--- config.mk ---
export PLATFORM = ihp-sg13g2
export DESIGN_NAME = sweep_seq_flat
export DESIGN_NICKNAME = d
export VERILOG_FILES = /design/src/rtl/sweep_seq_if.sv /design/src/rtl/sweep_seq.sv /design/src/flat_wrapper.sv
export SDC_FILE = /design/constraint.sdc
export NUM_CORES = 1
export LEC_CHECK = 0
export BUFFER_PORTS_ARGS = -buffer_cell sg13g2_buf_2
export CAP_MARGIN = 20
export CORE_MARGIN = 22
export CORE_UTILIZATION = 25
export DETAILED_ROUTE_END_ITERATION = 16
export SETUP_SLACK_MARGIN = 0.2
export SLEW_MARGIN = 20
export SYNTH_ARGS = -nofsm -noshare
export SYNTH_HDL_FRONTEND = slang
export SYNTH_SLANG_ARGS = --single-unit
--- constraint.sdc ---
create_clock -name clk -period 2.4 [get_ports clk]
set_input_delay 0.6 -clock clk [delete_from_list [all_inputs] [get_ports clk]]
set_output_delay 0.6 -clock clk [all_outputs]
set_load 0.05 [all_outputs]
--- src/rtl/sweep_seq_if.sv ---
// rtl/sweep_seq_if.sv - direct-word write bus from the sweep sequencer to the DDS register stage
interface sweep_seq_if;
    logic        param_wen;
    logic [31:0] direct_fword;
    logic [31:0] direct_pword;
    logic [31:0] direct_amp;
    logic [2:0]  direct_en;

    modport master (
        output param_wen,
        output direct_fword,
        output direct_pword,
        output direct_amp,
        output direct_en
    );

    modport slave (
        input param_wen,
        input direct_fword,
        input direct_pword,
        input direct_amp,
        input direct_en
    );
endinterface

--- src/rtl/sweep_seq.sv ---
// rtl/sweep_seq.sv - frequency-sweep sequencer: load, settle, dwell per point, optional looping
module sweep_seq #(
    parameter int PTS_W = 16,
    parameter int CNT_W = 32
) (
    input  logic             clk,
    input  logic             rstn,
    input  logic             cfg_wen,
    input  logic [31:0]      cfg_start_fword,
    input  logic [31:0]      cfg_step_fword,
    input  logic [PTS_W-1:0] cfg_num_points,
    input  logic [CNT_W-1:0] cfg_settle,
    input  logic [CNT_W-1:0] cfg_dwell,
    input  logic [31:0]      cfg_pword,
    input  logic [31:0]      cfg_amp,
    input  logic             cfg_continuous,
    input  logic             start,
    input  logic             abort,
    sweep_seq_if.master      dds,
    output logic             meas_gate,
    output logic [PTS_W-1:0] point_idx,
    output logic             point_done,
    output logic             sweep_done,
    output logic             busy
);
    typedef enum logic [2:0] {
        S_IDLE   = 3'd0,
        S_LOAD   = 3'd1,
        S_SETTLE = 3'd2,
        S_DWELL  = 3'd3,
        S_NEXT   = 3'd4
    } state_t;

    state_t           state_q, state_d;
    logic [31:0]      start_fword_q, start_fword_d, step_fword_q, step_fword_d;
    logic [31:0]      pword_q, pword_d, amp_q, amp_d;
    logic [PTS_W-1:0] num_points_q, num_points_d;
    logic [CNT_W-1:0] settle_q, settle_d, dwell_q, dwell_d;
    logic             continuous_q, continuous_d;
    logic [31:0]      cur_fword_q, cur_fword_d;
    logic [PTS_W-1:0] idx_q, idx_d;
    logic [CNT_W-1:0] cnt_q, cnt_d;
    logic             param_wen_q, param_wen_d, meas_gate_q, meas_gate_d;
    logic             point_done_q, point_done_d, sweep_done_q, sweep_done_d;
    logic             busy_q, busy_d;
    logic [2:0]       direct_en_q, direct_en_d;
    logic [31:0]      direct_fword_q, direct_fword_d, direct_pword_q, direct_pword_d;
    logic [31:0]      direct_amp_q, direct_amp_d;
    logic [CNT_W-1:0] settle_len, dwell_len;
    logic             last_point;

    always_comb begin
        settle_len = (settle_q == '0) ? CNT_W'(1) : settle_q;
        dwell_len  = (dwell_q == '0) ? CNT_W'(1) : dwell_q;
        last_point = (idx_q == num_points_q - PTS_W'(1));

        start_fword_d = start_fword_q;
        step_fword_d  = step_fword_q;
        pword_d       = pword_q;
        amp_d         = amp_q;
        num_points_d  = num_points_q;
        settle_d      = settle_q;
        dwell_d       = dwell_q;
        continuous_d  = continuous_q;
        state_d       = state_q;
        cur_fword_d   = cur_fword_q;
        idx_d         = idx_q;
        cnt_d         = cnt_q;

        // Config is frozen for the duration of a sweep.
        if (cfg_wen && state_q == S_IDLE) begin
            start_fword_d = cfg_start_fword;
            step_fword_d  = cfg_step_fword;
            pword_d       = cfg_pword;
            amp_d         = cfg_amp;
            num_points_d  = cfg_num_points;
            settle_d      = cfg_settle;
            dwell_d       = cfg_dwell;
            continuous_d  = cfg_continuous;
        end

        if (abort) begin
            state_d = S_IDLE;
        end else begin
            case (state_q)
                S_IDLE: begin
                    if (start && num_points_q != '0) begin
                        state_d     = S_LOAD;
                        cur_fword_d = start_fword_q;
                        idx_d       = '0;
                    end
                end
                S_LOAD: begin
                    state_d = S_SETTLE;
                    cnt_d   = settle_len - CNT_W'(1);
                end
                S_SETTLE: begin
                    if (cnt_q == '0) begin
                        state_d = S_DWELL;
                        cnt_d   = dwell_len - CNT_W'(1);
                    end else begin
                        cnt_d = cnt_q - CNT_W'(1);
                    end
                end
                S_DWELL: begin
                    if (cnt_q == '0) state_d = S_NEXT;
                    else             cnt_d   = cnt_q - CNT_W'(1);
                end
                S_NEXT: begin
                    if (!last_point) begin
                        state_d     = S_LOAD;
                        cur_fword_d = cur_fword_q + step_fword_q;
                        idx_d       = idx_q + PTS_W'(1);
                    end else if (continuous_q) begin
                        state_d     = S_LOAD;
                        cur_fword_d = start_fword_q;
                        idx_d       = '0;
                    end else begin
                        state_d = S_IDLE;
                    end
                end
                default: state_d = S_IDLE;
            endcase
        end

        // Outputs are registered from the next state so they line up with the state they describe.
        param_wen_d    = (state_d == S_LOAD);
        meas_gate_d    = (state_d == S_DWELL);
        point_done_d   = (state_d == S_NEXT);
        sweep_done_d   = (state_d == S_NEXT) && last_point;
        busy_d         = (state_d != S_IDLE);
        direct_en_d    = busy_d ? 3'b111 : 3'b000;
        direct_fword_d = param_wen_d ? cur_fword_d : direct_fword_q;
        direct_pword_d = param_wen_d ? pword_q     : direct_pword_q;
        direct_amp_d   = param_wen_d ? amp_q       : direct_amp_q;
    end

    always_ff @(posedge clk) begin
        if (!rstn) begin
            state_q        <= S_IDLE;
            start_fword_q  <= '0;
            step_fword_q   <= '0;
            pword_q        <= '0;
            amp_q          <= '0;
            num_points_q   <= '0;
            settle_q       <= '0;
            dwell_q        <= '0;
            continuous_q   <= 1'b0;
            cur_fword_q    <= '0;
            idx_q          <= '0;
            cnt_q          <= '0;
            param_wen_q    <= 1'b0;
            meas_gate_q    <= 1'b0;
            point_done_q   <= 1'b0;
            sweep_done_q   <= 1'b0;
            busy_q         <= 1'b0;
            direct_en_q    <= 3'b000;
            direct_fword_q <= '0;
            direct_pword_q <= '0;
            direct_amp_q   <= '0;
        end else begin
            state_q        <= state_d;
            start_fword_q  <= start_fword_d;
            step_fword_q   <= step_fword_d;
            pword_q        <= pword_d;
            amp_q          <= amp_d;
            num_points_q   <= num_points_d;
            settle_q       <= settle_d;
            dwell_q        <= dwell_d;
            continuous_q   <= continuous_d;
            cur_fword_q    <= cur_fword_d;
            idx_q          <= idx_d;
            cnt_q          <= cnt_d;
            param_wen_q    <= param_wen_d;
            meas_gate_q    <= meas_gate_d;
            point_done_q   <= point_done_d;
            sweep_done_q   <= sweep_done_d;
            busy_q         <= busy_d;
            direct_en_q    <= direct_en_d;
            direct_fword_q <= direct_fword_d;
            direct_pword_q <= direct_pword_d;
            direct_amp_q   <= direct_amp_d;
        end
    end

    assign dds.param_wen    = param_wen_q;
    assign dds.direct_fword = direct_fword_q;
    assign dds.direct_pword = direct_pword_q;
    assign dds.direct_amp   = direct_amp_q;
    assign dds.direct_en    = direct_en_q;
    assign meas_gate        = meas_gate_q;
    assign point_idx        = idx_q;
    assign point_done       = point_done_q;
    assign sweep_done       = sweep_done_q;
    assign busy             = busy_q;
endmodule

--- src/flat_wrapper.sv ---
// flat-port wrapper written by rule: the top's interface ports become plain ports
module sweep_seq_flat 
#(
    parameter int PTS_W = 16,
    parameter int CNT_W = 32
)
  (clk, rstn, cfg_wen, cfg_start_fword, cfg_step_fword, cfg_num_points, cfg_settle, cfg_dwell, cfg_pword, cfg_amp, cfg_continuous, start, abort, meas_gate, point_idx, point_done, sweep_done, busy, dds_param_wen, dds_direct_fword, dds_direct_pword, dds_direct_amp, dds_direct_en);
  sweep_seq_if dds_i ();
  input  logic clk;
  input  logic rstn;
  input  logic cfg_wen;
  input  logic [31:0] cfg_start_fword;
  input  logic [31:0] cfg_step_fword;
  input  logic [PTS_W-1:0] cfg_num_points;
  input  logic [CNT_W-1:0] cfg_settle;
  input  logic [CNT_W-1:0] cfg_dwell;
  input  logic [31:0] cfg_pword;
  input  logic [31:0] cfg_amp;
  input  logic cfg_continuous;
  input  logic start;
  input  logic abort;
  output logic meas_gate;
  output logic [PTS_W-1:0] point_idx;
  output logic point_done;
  output logic sweep_done;
  output logic busy;
  output wire logic [$bits(dds_i.param_wen)-1:0] dds_param_wen;
  output wire logic [$bits(dds_i.direct_fword)-1:0] dds_direct_fword;
  output wire logic [$bits(dds_i.direct_pword)-1:0] dds_direct_pword;
  output wire logic [$bits(dds_i.direct_amp)-1:0] dds_direct_amp;
  output wire logic [$bits(dds_i.direct_en)-1:0] dds_direct_en;
  assign dds_param_wen = dds_i.param_wen;
  assign dds_direct_fword = dds_i.direct_fword;
  assign dds_direct_pword = dds_i.direct_pword;
  assign dds_direct_amp = dds_i.direct_amp;
  assign dds_direct_en = dds_i.direct_en;
  sweep_seq #(.PTS_W(PTS_W), .CNT_W(CNT_W)) u_core (.clk(clk), .rstn(rstn), .cfg_wen(cfg_wen), .cfg_start_fword(cfg_start_fword), .cfg_step_fword(cfg_step_fword), .cfg_num_points(cfg_num_points), .cfg_settle(cfg_settle), .cfg_dwell(cfg_dwell), .cfg_pword(cfg_pword), .cfg_amp(cfg_amp), .cfg_continuous(cfg_continuous), .start(start), .abort(abort), .dds(dds_i), .meas_gate(meas_gate), .point_idx(point_idx), .point_done(point_done), .sweep_done(sweep_done), .busy(busy));
endmodule
# Yosys cells after proc, flatten, opt, wreduce, memory -nomap -nowiden
# Index checks and enable logic that the tools add are counted.
[totals]
reg_bits = 396
out_inout_bits = 120
[op_classes]
add_sub_neg = 6
eq_ne = 11
muxes = 22
bitwise_logic = 1
reduce_logical = 13
[ops]
columns = ["cell", "count"]
rows = [
  ["32-bit two-way mux", 8],
  ["32-bit logical NOT", 3],
  ["32-bit one-hot mux with 3 select lines", 1],
  ["32-bit by 1-bit subtractor with 32-bit output (second input constant)", 3],
  ["32-bit one-hot mux with 2 select lines", 1],
  ["16-bit two-way mux", 3],
  ["32-bit adder", 1],
  ["16-bit one-hot mux with 2 select lines", 1],
  ["3-bit two-way mux", 6],
  ["16-bit by 1-bit adder with 16-bit output (second input constant)", 1],
  ["16-bit == test", 1],
  ["16-bit nonzero test", 1],
  ["16-bit by 1-bit subtractor with 16-bit output (second input constant)", 1],
  ["3-bit one-hot mux with 5 select lines", 1],
  ["3-bit by 2-bit == test with 1-bit output (second input constant)", 3],
  ["3-bit by 1-bit == test with 1-bit output (second input constant)", 2],
  ["3-bit == test (second input constant)", 2],
  ["3-bit nonzero test", 2],
  ["2-bit inequality test (second input constant)", 2],
  ["4-bit AND reduction", 1],
  ["1-bit logical AND", 3],
  ["3-bit logical NOT", 1],
  ["3-bit by 2-bit inequality test with 1-bit output (second input constant)", 1],
  ["3-bit AND reduction", 1],
  ["other kinds (3)", 3],
]

# Logic depth before layout (Yosys ltp)
# Gate-level depths: netlist of the first run.
[logic_depth]
depth_word = 7
ltp_mapped = 20

# Least setup slack after synthesis of the first run
# No wires, ideal clock.
[synth_path]
path_kind = "register -> register"
startpoint = "register u_core.cnt_q[0]"
endpoint = "register u_core.cnt_q[24]"
setup_time_ns = 0.126
arrival_time_ns = 2.167
required_time_ns = 2.274
path_slack_ns = 0.108
path_stages_with_launch = 21
period_less_slack_ns = 2.292
path_cell_list = "dfrbpq_1 buf_8 or3_1 buf_4 nor4_2 and4_1 buf_2 nor2b_2 buf_8 nand4_1 buf_4 or3_1 buf_4 or3_1 buf_4 nand2_1 buf_4 buf_4 o21ai_1 a22oi_1 nor2_2"
[synth_via]
elab_chain_len = 3
[synth_rtl]
columns = ["item", "line", "text"]
rows = [
  ["start, declared", "sweep_seq.sv:42", "logic [CNT_W-1:0] cnt_q, cnt_d;"],
  ["start signal, assigned", "sweep_seq.sv:173", "cnt_q <= cnt_d;"],
  ["32-bit by 1-bit subtractor with 32-bit output / 32-bit logical NOT (equally long branches)", "n/a", ""],
  ["32-bit two-way mux, or another cell as far along", "sweep_seq.sv:106", "if (cnt_q == '0) state_d = S_NEXT;"],
  ["32-bit one-hot mux with 3 select lines / 3-bit AND reduction (equally long branches)", "n/a", ""],
]
# Parallel ways exist; a longest one is shown, timed or not. The select of a mux whose other input is x is not followed.
# A chain may end at the register's enable or synchronous reset.

# Worst setup path in the final report of the first run
[layout_path]
startpoint = "register u_core.num_points_q[3]"
endpoint = "register u_core.direct_fword_q[25] (netlist: u_core.dds.direct_fword[25])"
[layout_via]
elab_chain_len = 6
[layout_rtl]
columns = ["item", "line", "text"]
rows = [
  ["start, declared", "sweep_seq.sv:37", "logic [PTS_W-1:0] num_points_q, num_points_d;"],
  ["start signal, assigned", "sweep_seq.sv:167", "num_points_q <= num_points_d;"],
  ["16-bit by 1-bit subtractor with 16-bit output / 16-bit nonzero test (equally long branches)", "sweep_seq.sv:55, sweep_seq.sv:87", ""],
  ["16-bit == test / 1-bit logical AND (equally long branches)", "sweep_seq.sv:55, sweep_seq.sv:87", ""],
  ["3-bit two-way mux (on tied branches)", "sweep_seq.sv:110, sweep_seq.sv:87", ""],
  ["3-bit one-hot mux with 5 select lines", "sweep_seq.sv:85", "case (state_q)"],
  ["3-bit two-way mux", "sweep_seq.sv:82", "if (abort) begin"],
  ["3-bit by 1-bit == test with 1-bit output", "sweep_seq.sv:127", "param_wen_d = (state_d == S_LOAD);"],
  ["end signal, assigned", "sweep_seq.sv:180", "direct_fword_q <= direct_fword_d;"],
  ["end, declared", "sweep_seq.sv:47", "logic [31:0] direct_fword_q, direct_fword_d, direct_pword_q, direct_pword_d;"],
]
# Parallel ways exist; a longest one is shown, timed or not.

==> results.cfg, run 1 <==
[synth]
syn-instance-count = 2860
yosysTopAreaCell = dfrbpq_1
synth_comb_area_leader = simple AND/OR/NAND/NOR gates
synth-seq-cells = 392
synth_area_leaders = dfrbpq_1 (46%), a21oi_1 (8.6%), nand2_1 (8.1%), nand3_1 (5.6%), buf_1 (4.8%)
synth_top_area_share = 0.461
ys_warn_count = 1
synth_compound_area_frac = 0.175
yosys_most_used_dff = dfrbpq_1
synth_xor_area_frac = 0.0324
ys_seq_area_frac = 0.461
synthSimpleGateAreaFrac = 0.243
synth_cell_types = 39
synth_area_mm2 = 0.0417
synthMuxAreaShare = 0.00958
avgSynthCellArea_um2 = 14.6

[setup_path]
critPathMaxFanout = 8
crit_path_end_kind = flip-flop
arrival_ps = 2500
rr_startpoint = u_core.num_points_q[3]
r2r_cells = 17
crit_path_start = u_core.num_points_q[3]
crit_type = flip-flop to flip-flop
required_ps = 2580
worst_setup_path_start_kind = flip-flop

[clock_tree]
cts_max_path_buffers = 3
h-tree-depth = 3
clkTransAtPathRegs_ps = 20
clockRootBuffer = buf_16
numCtsBuffers = 58
clock_latency_ps = 310
tritoncts = built
cts_hold_buf = 0
clock-sinks = 392

[timing]
skew_ps = 15.6
final_hold_viol_count = 0
timing.final.crit_period_ps = 2320
worst-slew-pin-transition_ps = 460
drv_fanout = 0
fmax_ghz = 0.431
setup_viol = 0
slew_violations = 0
period_share = 0.967
rsz0062_at_grt = yes
relSlewSlack = 0.817
fin_setup_tns_ps = 0

[power]
p_leak_uw = 7.23
finalPower_uw = 17700
p_per_area_mw_per_mm2 = 330
ir_drop_mv = 10.2

[drt]
drc = 0
antenna_left = 0
wl_per_cell_um = 30.6
dr.pass1.iters = 5
dr_wl_metal3_um = 52200
finalWirelength_um = 115000
routed-via-count = 22100
drt_iter0_drc = 1385
wl_metal4_um = 4330
metal2_length_um = 58700
avgViaCountPerCell = 5.87

[floorplan]
die_w_um = 452
core-area_mm2 = 0.165
n_tap_cell = 0
rows = 107
die_h_um = 452
dieArea_mm2 = 0.204
ios = 334
initial_core_util = 0.252

[finish]
syn_to_final_growth_pct = 28.7
insertedDiodeCount = 0
regArea_mm2 = 0.0192
drive_above_1_share = 0.204
final_common_cell = nand2_1
layout_common_cells = nand2_1 (395), tiehi (392), buf_2 (389)
fin_util = 0.325
multi_input_area_mm2 = 0.0201
layoutNonFillerInstCount = 3770
fillers = 11000
fin_nets = 3979
postLayoutCellArea_mm2 = 0.0536

[grt]
overflow = 0
grt_util_all_layers = 0.0707
antenna_found_initial = 0
grt_max_degree = 9
grt_pass1_wl_um = 165000
grt_pass1_vias = 21900

[place]
gp_congestion = 0.546
dp.cells = 3600
io_buffers = 333
hpwl_um = 93300
placed_cell_area_mm2 = 0.0476

[min_path]
hold_class = flip-flop to flip-flop
min_path_cells = 2
hold_start = u_core.dds.direct_amp[6]

[flow_run]
drv_cap = 0

[status]
status = finished clean
## Yosys cell counts, types with 4 or more instances
library cell / instances
a21o_1: 38
a21oi_1: 394
a221oi_1: 44
a22oi_1: 83
and2_1: 57
and3_1: 16
and4_1: 6
buf_1: 277
buf_2: 43
buf_4: 27
buf_8: 4
dfrbpq_1: 392
inv_1: 53
mux2_1: 22
nand2_1: 464
nand2b_1: 34
nand3_1: 258
nand3b_1: 5
nand4_1: 11
nor2_1: 156
nor2_2: 16
nor2b_1: 40
nor3_1: 66
nor4_1: 19
nor4_2: 4
o21ai_1: 185
or2_1: 19
or3_1: 16
or4_1: 4
xnor2_1: 49
xor2_1: 44
## where the power goes
| group | internal [uW] | switching [uW] |
|---|---|---|
| combinational | 916 | 1290 |
| sequential | 9240 | 206 |
| clock | 3930 | 2100 |
| total | 14100 | 3600 |
## worst max-delay path, stage by stage (launching register included)
cell and delay [ps]:
dfrbpq_2 190, nor4_2 210, buf_2 140, nand4_1 100
buf_2 120, xnor2_1 90, mux2_1 130, a21oi_2 90
nand3_1 90, buf_4 110, or2_1 130, buf_8 100
buf_8 80, and2_1 70, mux2_1 120, or3_1 170
a22oi_1 150, a21oi_1 90
## final cells by class
class,instances,share of cell area
multi-input combinational,2060,0.375
sequential,392,0.359
timing repair buffer,807,0.153
clock buffer,65,0.0550
tie,392,0.0531
inverter,54,0.00552
## logic make-up (layout without fill, tap and decap cells)
kind of cell	after synthesis	after routing
AO/OA/AOI/OAI	746	746
flip-flops	392	392
other	1	392
multiplexers	22	22
buffers and inverters	407	926
AND/OR/NAND/NOR	1199	1199
XOR/XNOR	93	93
## stage by stage
step	hold slack (ps)	worst slack, ps
4_1_cts	284	167
3_3_place_gp	276	-120
6_report	289	79.8
3_5_place_dp	280	-43.6
2_1_floorplan	273	200
5_1_grt	303	-22.5
## per-layer routing
layer / global-route usage / vias to the layer above / part of all wire
Metal1: - / 11500 / -
Metal2: 0.169 / 10000 / 0.51
Metal3: 0.117 / 604 / 0.45
Metal4: 0.00205 / 8 / 0.038
Metal5: 0 / - / 0.00041
## path summary, 6_finish.rpt
kind	end	slack [ps]
worst min register to register	u_core.dds.direct_amp[6]	290
worst max register to register	u_core.dds.direct_fword[25]	80
worst min-delay path	u_core.dds.direct_amp[6]	290
worst max-delay path	u_core.dds.direct_fword[25]	80
## what timing repair did
| item | 4_1_cts | 5_1_grt |
|---|---|---|
| endpoints found under the setup margin | 148 | 175 |
| resized for setup | 35 | 319 |
| setup buffers | 29 | 76 |
| pin swaps | 24 | 154 |
Note: power is estimated with default switching activity, not from simulation.
==> inputs of run 2 (changes only) <==
--- a/config.mk
+++ b/config.mk
@@ -10,6 +10,7 @@
 export CORE_MARGIN = 22
 export CORE_UTILIZATION = 25
 export DETAILED_ROUTE_END_ITERATION = 16
+export PLACE_DENSITY = 0.53
 export SETUP_SLACK_MARGIN = 0.2
 export SLEW_MARGIN = 20
 export SYNTH_ARGS = -nofsm -noshare
==> results.cfg, run 2 (synthesis results as in run 1) <==
[timing]
drv_fanout = 0
holdWs_ps = 285
setup_viol = 0
timing.final.crit_period_ps = 2260
rsz0062_at_grt = yes
period_share = 0.943
slew_violations = 0
skew_ps = 10.8
fmax_ghz = 0.442
relSlewSlack = 0.833
worst-slew-pin-transition_ps = 419
final_hold_viol_count = 0

[clock_tree]
cts_hold_buf = 0
cts_max_path_buffers = 3
clkTransAtPathRegs_ps = 20
clock_latency_ps = 300
numCtsBuffers = 58
tritoncts = built
clockRootBuffer = buf_16
h-tree-depth = 3
clock-sinks = 392

[setup_path]
critPathMaxFanout = 4
r2r_cells = 18
required_ps = 2580
r2r_slack_ps = 140
crit_path_end_kind = flip-flop
crit-reg2reg-capture = u_core.dds.direct_fword[28]
crit_type = flip-flop to flip-flop
rr_startpoint = u_core.num_points_q[1]
worst_setup_path_start_kind = flip-flop
arrival_ps = 2440

[drt]
dr.pass1.iters = 5
avgViaCountPerCell = 5.71
wl_per_cell_um = 31.0
routed-via-count = 21600
drt_iter0_drc = 1121
finalWirelength_um = 117000
drc = 0
antenna_left = 0

[floorplan]
dieArea_mm2 = 0.204
die_h_um = 452
die_w_um = 452
core-area_mm2 = 0.165
ios = 334
n_tap_cell = 0
initial_core_util = 0.252
rows = 107

[power]
finalPower_uw = 17800
ir_drop_mv = 10.5
p_leak_uw = 7.19
p_per_area_mw_per_mm2 = 328

[finish]
fin_util = 0.329
insertedDiodeCount = 0
fillers = 11000
layout_common_cells = tiehi (392), dfrbpq_1 (385), buf_2 (383)
regArea_mm2 = 0.0192
fin_nets = 3988
syn_to_final_growth_pct = 30.3
final_common_cell = tiehi
drive_above_1_share = 0.212
multi_input_area_mm2 = 0.0202

[grt]
grt_max_degree = 9
grtUsagemetal2 = 0.168
overflow = 0
grt_pass1_vias = 22200
grt_util_all_layers = 0.0719
use_metal4 = 0.000779
grt_pass1_wl_um = 167000
antenna_found_initial = 1
grt.busiest_layer = Metal2
grt_use_metal3 = 0.123

[place]
hpwl_um = 95200
gp_congestion = 0.538
io_buffers = 333

[min_path]
hold_class = flip-flop to flip-flop
min_to = u_core.dds.direct_amp[27]
hold_start = u_core.amp_q[27]
min_path_cells = 2

[flow_run]
drv_cap = 0

[status]
status = finished clean
## run 2: cell count changes in the layout (fill, tap and decap cells not counted), sizes merged
cell and change:
buf +9
## run 2: stage by stage
stage	setup TNS, ps	std cells	worst slack (ps)	instance area, um2
floorplan	0	3251	200	44500
global placement	-41.1	3588	-24.3	47400
detailed placement	-107	3588	-48.4	47400
CTS	0	3683	159	50800
global route	-90.8	3779	-34.1	54300
finish	0	3779	136	54300
## run 2: worst max-delay path by stage
stage,startpoint,end,depth (start not counted)
after global routing,u_core.num_points_q[1],u_core.dds.direct_fword[28],18
after detailed placement,u_core.num_points_q[6],u_core.dds.direct_fword[27],14
after CTS,u_core.num_points_q[1],u_core.dds.direct_fword[8],16
after floorplan,u_core.point_idx[2],u_core.point_idx[15],18
final,u_core.num_points_q[1],u_core.dds.direct_fword[28],18
after global placement,u_core.num_points_q[6],u_core.dds.direct_fword[27],14
## run 2: cell type report
cell class	count	area share
clock buffers	65	0.0543
inverters	54	0.00545
multi-input cells	2060	0.372
flip-flops and latches	392	0.354
tie cells	392	0.0524
repair buffers	816	0.162
## run 2: critical path, cell delays in order (launching register included)
cell and delay, ps:
dfrbpq_2 180, nor4_2 130, buf_2 120, buf_1 90, and3_1 130, and2_2 130, xnor2_1 70, o21ai_1 130
nand3_1 110, buf_4 110, buf_2 80, nor2_2 110, buf_1 120, nand2_2 90, nand3_1 70, nand4_1 130
a221oi_1 140, buf_2 130, a21oi_2 60
## run 2: where the power goes
group | total [uW] | switching (uW) | internal (uW)
combinational | 2330 | 1340 | 992
clock | 6030 | 2090 | 3930
sequential | 9450 | 203 | 9240
## run 2: layer usage
| layer | wire, um | vias up | part of all wire |
|---|---|---|---|
| Metal1 | - | 11500 | - |
| Metal2 | 60600 | 9760 | 0.52 |
| Metal3 | 54200 | 341 | 0.46 |
| Metal4 | 2290 | 2 | 0.020 |
| Metal5 | 27 | - | 0.00023 |
## run 2: timing repair
item | 4_1_cts | 5_1_grt
setup buffers | 30 | 96
endpoints found under the hold margin | 0 | 0
resized for setup | 42 | 407
pin swaps | 23 | 163
endpoints found under the setup margin | 157 | 184
==> inputs of run 3 (changes only) <==
--- a/config.mk
+++ b/config.mk
@@ -5,12 +5,13 @@
 export SDC_FILE = /design/constraint.sdc
 export NUM_CORES = 1
 export LEC_CHECK = 0
-export BUFFER_PORTS_ARGS = -buffer_cell sg13g2_buf_2
+export ABC_AREA = 1
+export BUFFER_PORTS_ARGS = -buffer_cell sg13g2_buf_4
 export CAP_MARGIN = 20
 export CORE_MARGIN = 22
 export CORE_UTILIZATION = 25
 export DETAILED_ROUTE_END_ITERATION = 16
-export PLACE_DENSITY = 0.53
+export PLACE_DENSITY = 0.52
 export SETUP_SLACK_MARGIN = 0.2
 export SLEW_MARGIN = 20
 export SYNTH_ARGS = -nofsm -noshare
==> constraint.sdc (replaced) <==
create_clock -name clk -period 2.3 [get_ports clk]
set_input_delay 0.575 -clock clk [delete_from_list [all_inputs] [get_ports clk]]
set_output_delay 0.575 -clock clk [all_outputs]
set_load 0.05 [all_outputs]
==> results.cfg, run 3 <==
[timing]
period_share = 1.77
relSlewSlack = 0.872
skew_ps = 10.0
timing.final.crit_period_ps = 4060
rsz0062_at_grt = yes
worst-slew-pin-transition_ps = 322
slew_violations = 0
setup_slack_ps = -1760
setup_viol = 183
drv_fanout = 0
final_hold_viol_count = 0
fmax_ghz = 0.246

[finish]
fin_util = 0.368
layout_common_cells = buf_1 (755), o21ai_1 (500), tiehi (392)
insertedDiodeCount = 0
final_common_cell = buf_1
syn_to_final_growth_pct = 46.3
fillers = 10000
fin_nets = 4445
drive_above_1_share = 0.188

[status]
failed_checks = negative setup slack
status = finished with violations

[grt]
grt_util_all_layers = 0.0712
grt_pass1_vias = 22500
grt_max_degree = 9
overflow = 0
grt_pass1_wl_um = 161000
antenna_found_initial = 0

[clock_tree]
cts_max_path_buffers = 3
clock_latency_ps = 300
cts_hold_buf = 0
numCtsBuffers = 58
h-tree-depth = 3
tritoncts = built
clock-sinks = 392
clkTransAtPathRegs_ps = 30
clockRootBuffer = buf_16

[place]
io_buffers = 333
gp_congestion = 0.557
dpl_worst_slack_ps = -1190
hpwl_um = 85000

[floorplan]
rows = 104
die_h_um = 439
die_w_um = 439
ios = 334
n_tap_cell = 0
initial_core_util = 0.252
core-area_mm2 = 0.155
dieArea_mm2 = 0.193

[setup_path]
max_stage_delay_ps = 180
crit_type = flip-flop to flip-flop
required_ps = 2470
worst_setup_path_start_kind = flip-flop
crit_path_end_kind = flip-flop
crit_path_top_delay_cell = dfrbpq_1
arrival_ps = 4240
crit_top_cell = buf_1
critPathMaxFanout = 2

[drt]
wl_metal4_um = 3980
wl_per_cell_um = 26.0
avgViaCountPerCell = 5.22
finalWirelength_um = 110000
antenna_left = 0
drc = 0
drt_iter0_drc = 937
dr_wl_metal3_um = 50400
top_layer_used = Metal5
dr.pass1.iters = 5
metal2_length_um = 55900
routed-via-count = 22100

[synth]
ys_warn_count = 1
avgSynthCellArea_um2 = 14.4
synth_cell_types = 34
synth_top_area_share = 0.491
yosys_most_used_dff = dfrbpq_1
synthTopCellsByCount = o21ai_1 (500), a21oi_1 (404), dfrbpq_1 (392)
synth-seq-cells = 392
ys_seq_area_frac = 0.491
syn-instance-count = 2709
yosysTopAreaCell = dfrbpq_1
yosysMostFrequentCell = o21ai_1
synth_area_mm2 = 0.0391
synth_area_leaders = dfrbpq_1 (49%), o21ai_1 (12%), a21oi_1 (9.4%), inv_1 (5.1%), nand2_1 (5.1%)

[min_path]
hold_class = flip-flop to flip-flop

[power]
ir_drop_mv = 7.56
finalPower_uw = 19500
p_leak_uw = 6.49
p_per_area_mw_per_mm2 = 342

[flow_run]
drv_cap = 0
-- run 3: cells by family (layout without fill, tap and decap cells) --
kind of cell	Yosys count	count (layout)	share of synthesized area
compound gates	969	969	0.231
simple gates	718	718	0.151
buf+inv	579	1715	0.109
flops	392	392	0.491
xor+xnor	50	50	0.0186
other cells	1	392	0.000186
-- run 3: through the flow --
stage                     TNS [ps]  hold WS [ps]  cell area [um2]  cells
after floorplan             -55460           269            43100   3100
after global placement      -85150           273            50200   3832
after detailed placement    -91070           278            50200   3833
after CTS                   -71560           281            55400   4136
after global routing       -152740           297            57200   4236
final                      -100830           283            57200   4236
-- run 3: path summary, 6_finish.rpt --
| path | start | endpoint | slack (ps) | depth (start not counted) |
|---|---|---|---|---|
| max | u_core.cnt_q[1] | u_core.cnt_q[18] | -1760 | 47 |
| max reg2reg | u_core.cnt_q[1] | u_core.cnt_q[18] | -1760 | 47 |
| min reg2reg | u_core.amp_q[28] | u_core.dds.direct_amp[28] | 280 | 2 |
| min | u_core.amp_q[28] | u_core.dds.direct_amp[28] | 280 | 2 |
-- run 3: worst max-delay path: cells and delay by family (launching register included) --
| kind | cells | cell delay [ps] |
|---|---|---|
| AOI/OAI and AO/OA | 2 | 140 |
| DFF | 1 | 180 |
| buffers and inverters | 30 | 2150 |
| and+or+nand+nor | 14 | 1350 |
| xor gates and xnor gates | 1 | 160 |
-- run 3: layer usage --
metal   vias up  GRT usage
Metal1    11900          -
Metal2     9661      0.166
Metal3      519      0.120
Metal4        5    0.00286
Metal5        -          0
-- run 3: cell type report --
type / instances / area (um2) / area share
Inverter: 382 / 2200 / 0.0385
Clock buffer: 65 / 2950 / 0.0516
Timing Repair Buffer: 1268 / 13500 / 0.237
Tie cell: 392 / 2840 / 0.0498
Multi-Input combinational cell: 1737 / 16400 / 0.287
Sequential cell: 392 / 19200 / 0.336
-- run 3: power breakdown --
part	total [uW]	switching, uW	internal, uW
Combinational	3230	1790	1430
Sequential	9990	177	9820
Clock	6320	2210	4100
-- run 3: timing repair --
item / 4_1_cts / 5_1_grt
endpoints found under the hold margin: 0 / 0
setup buffers: 238 / 100
resized for setup: 79 / 153
pin swaps: 37 / 92
setup endpoints to repair: 183 / 183
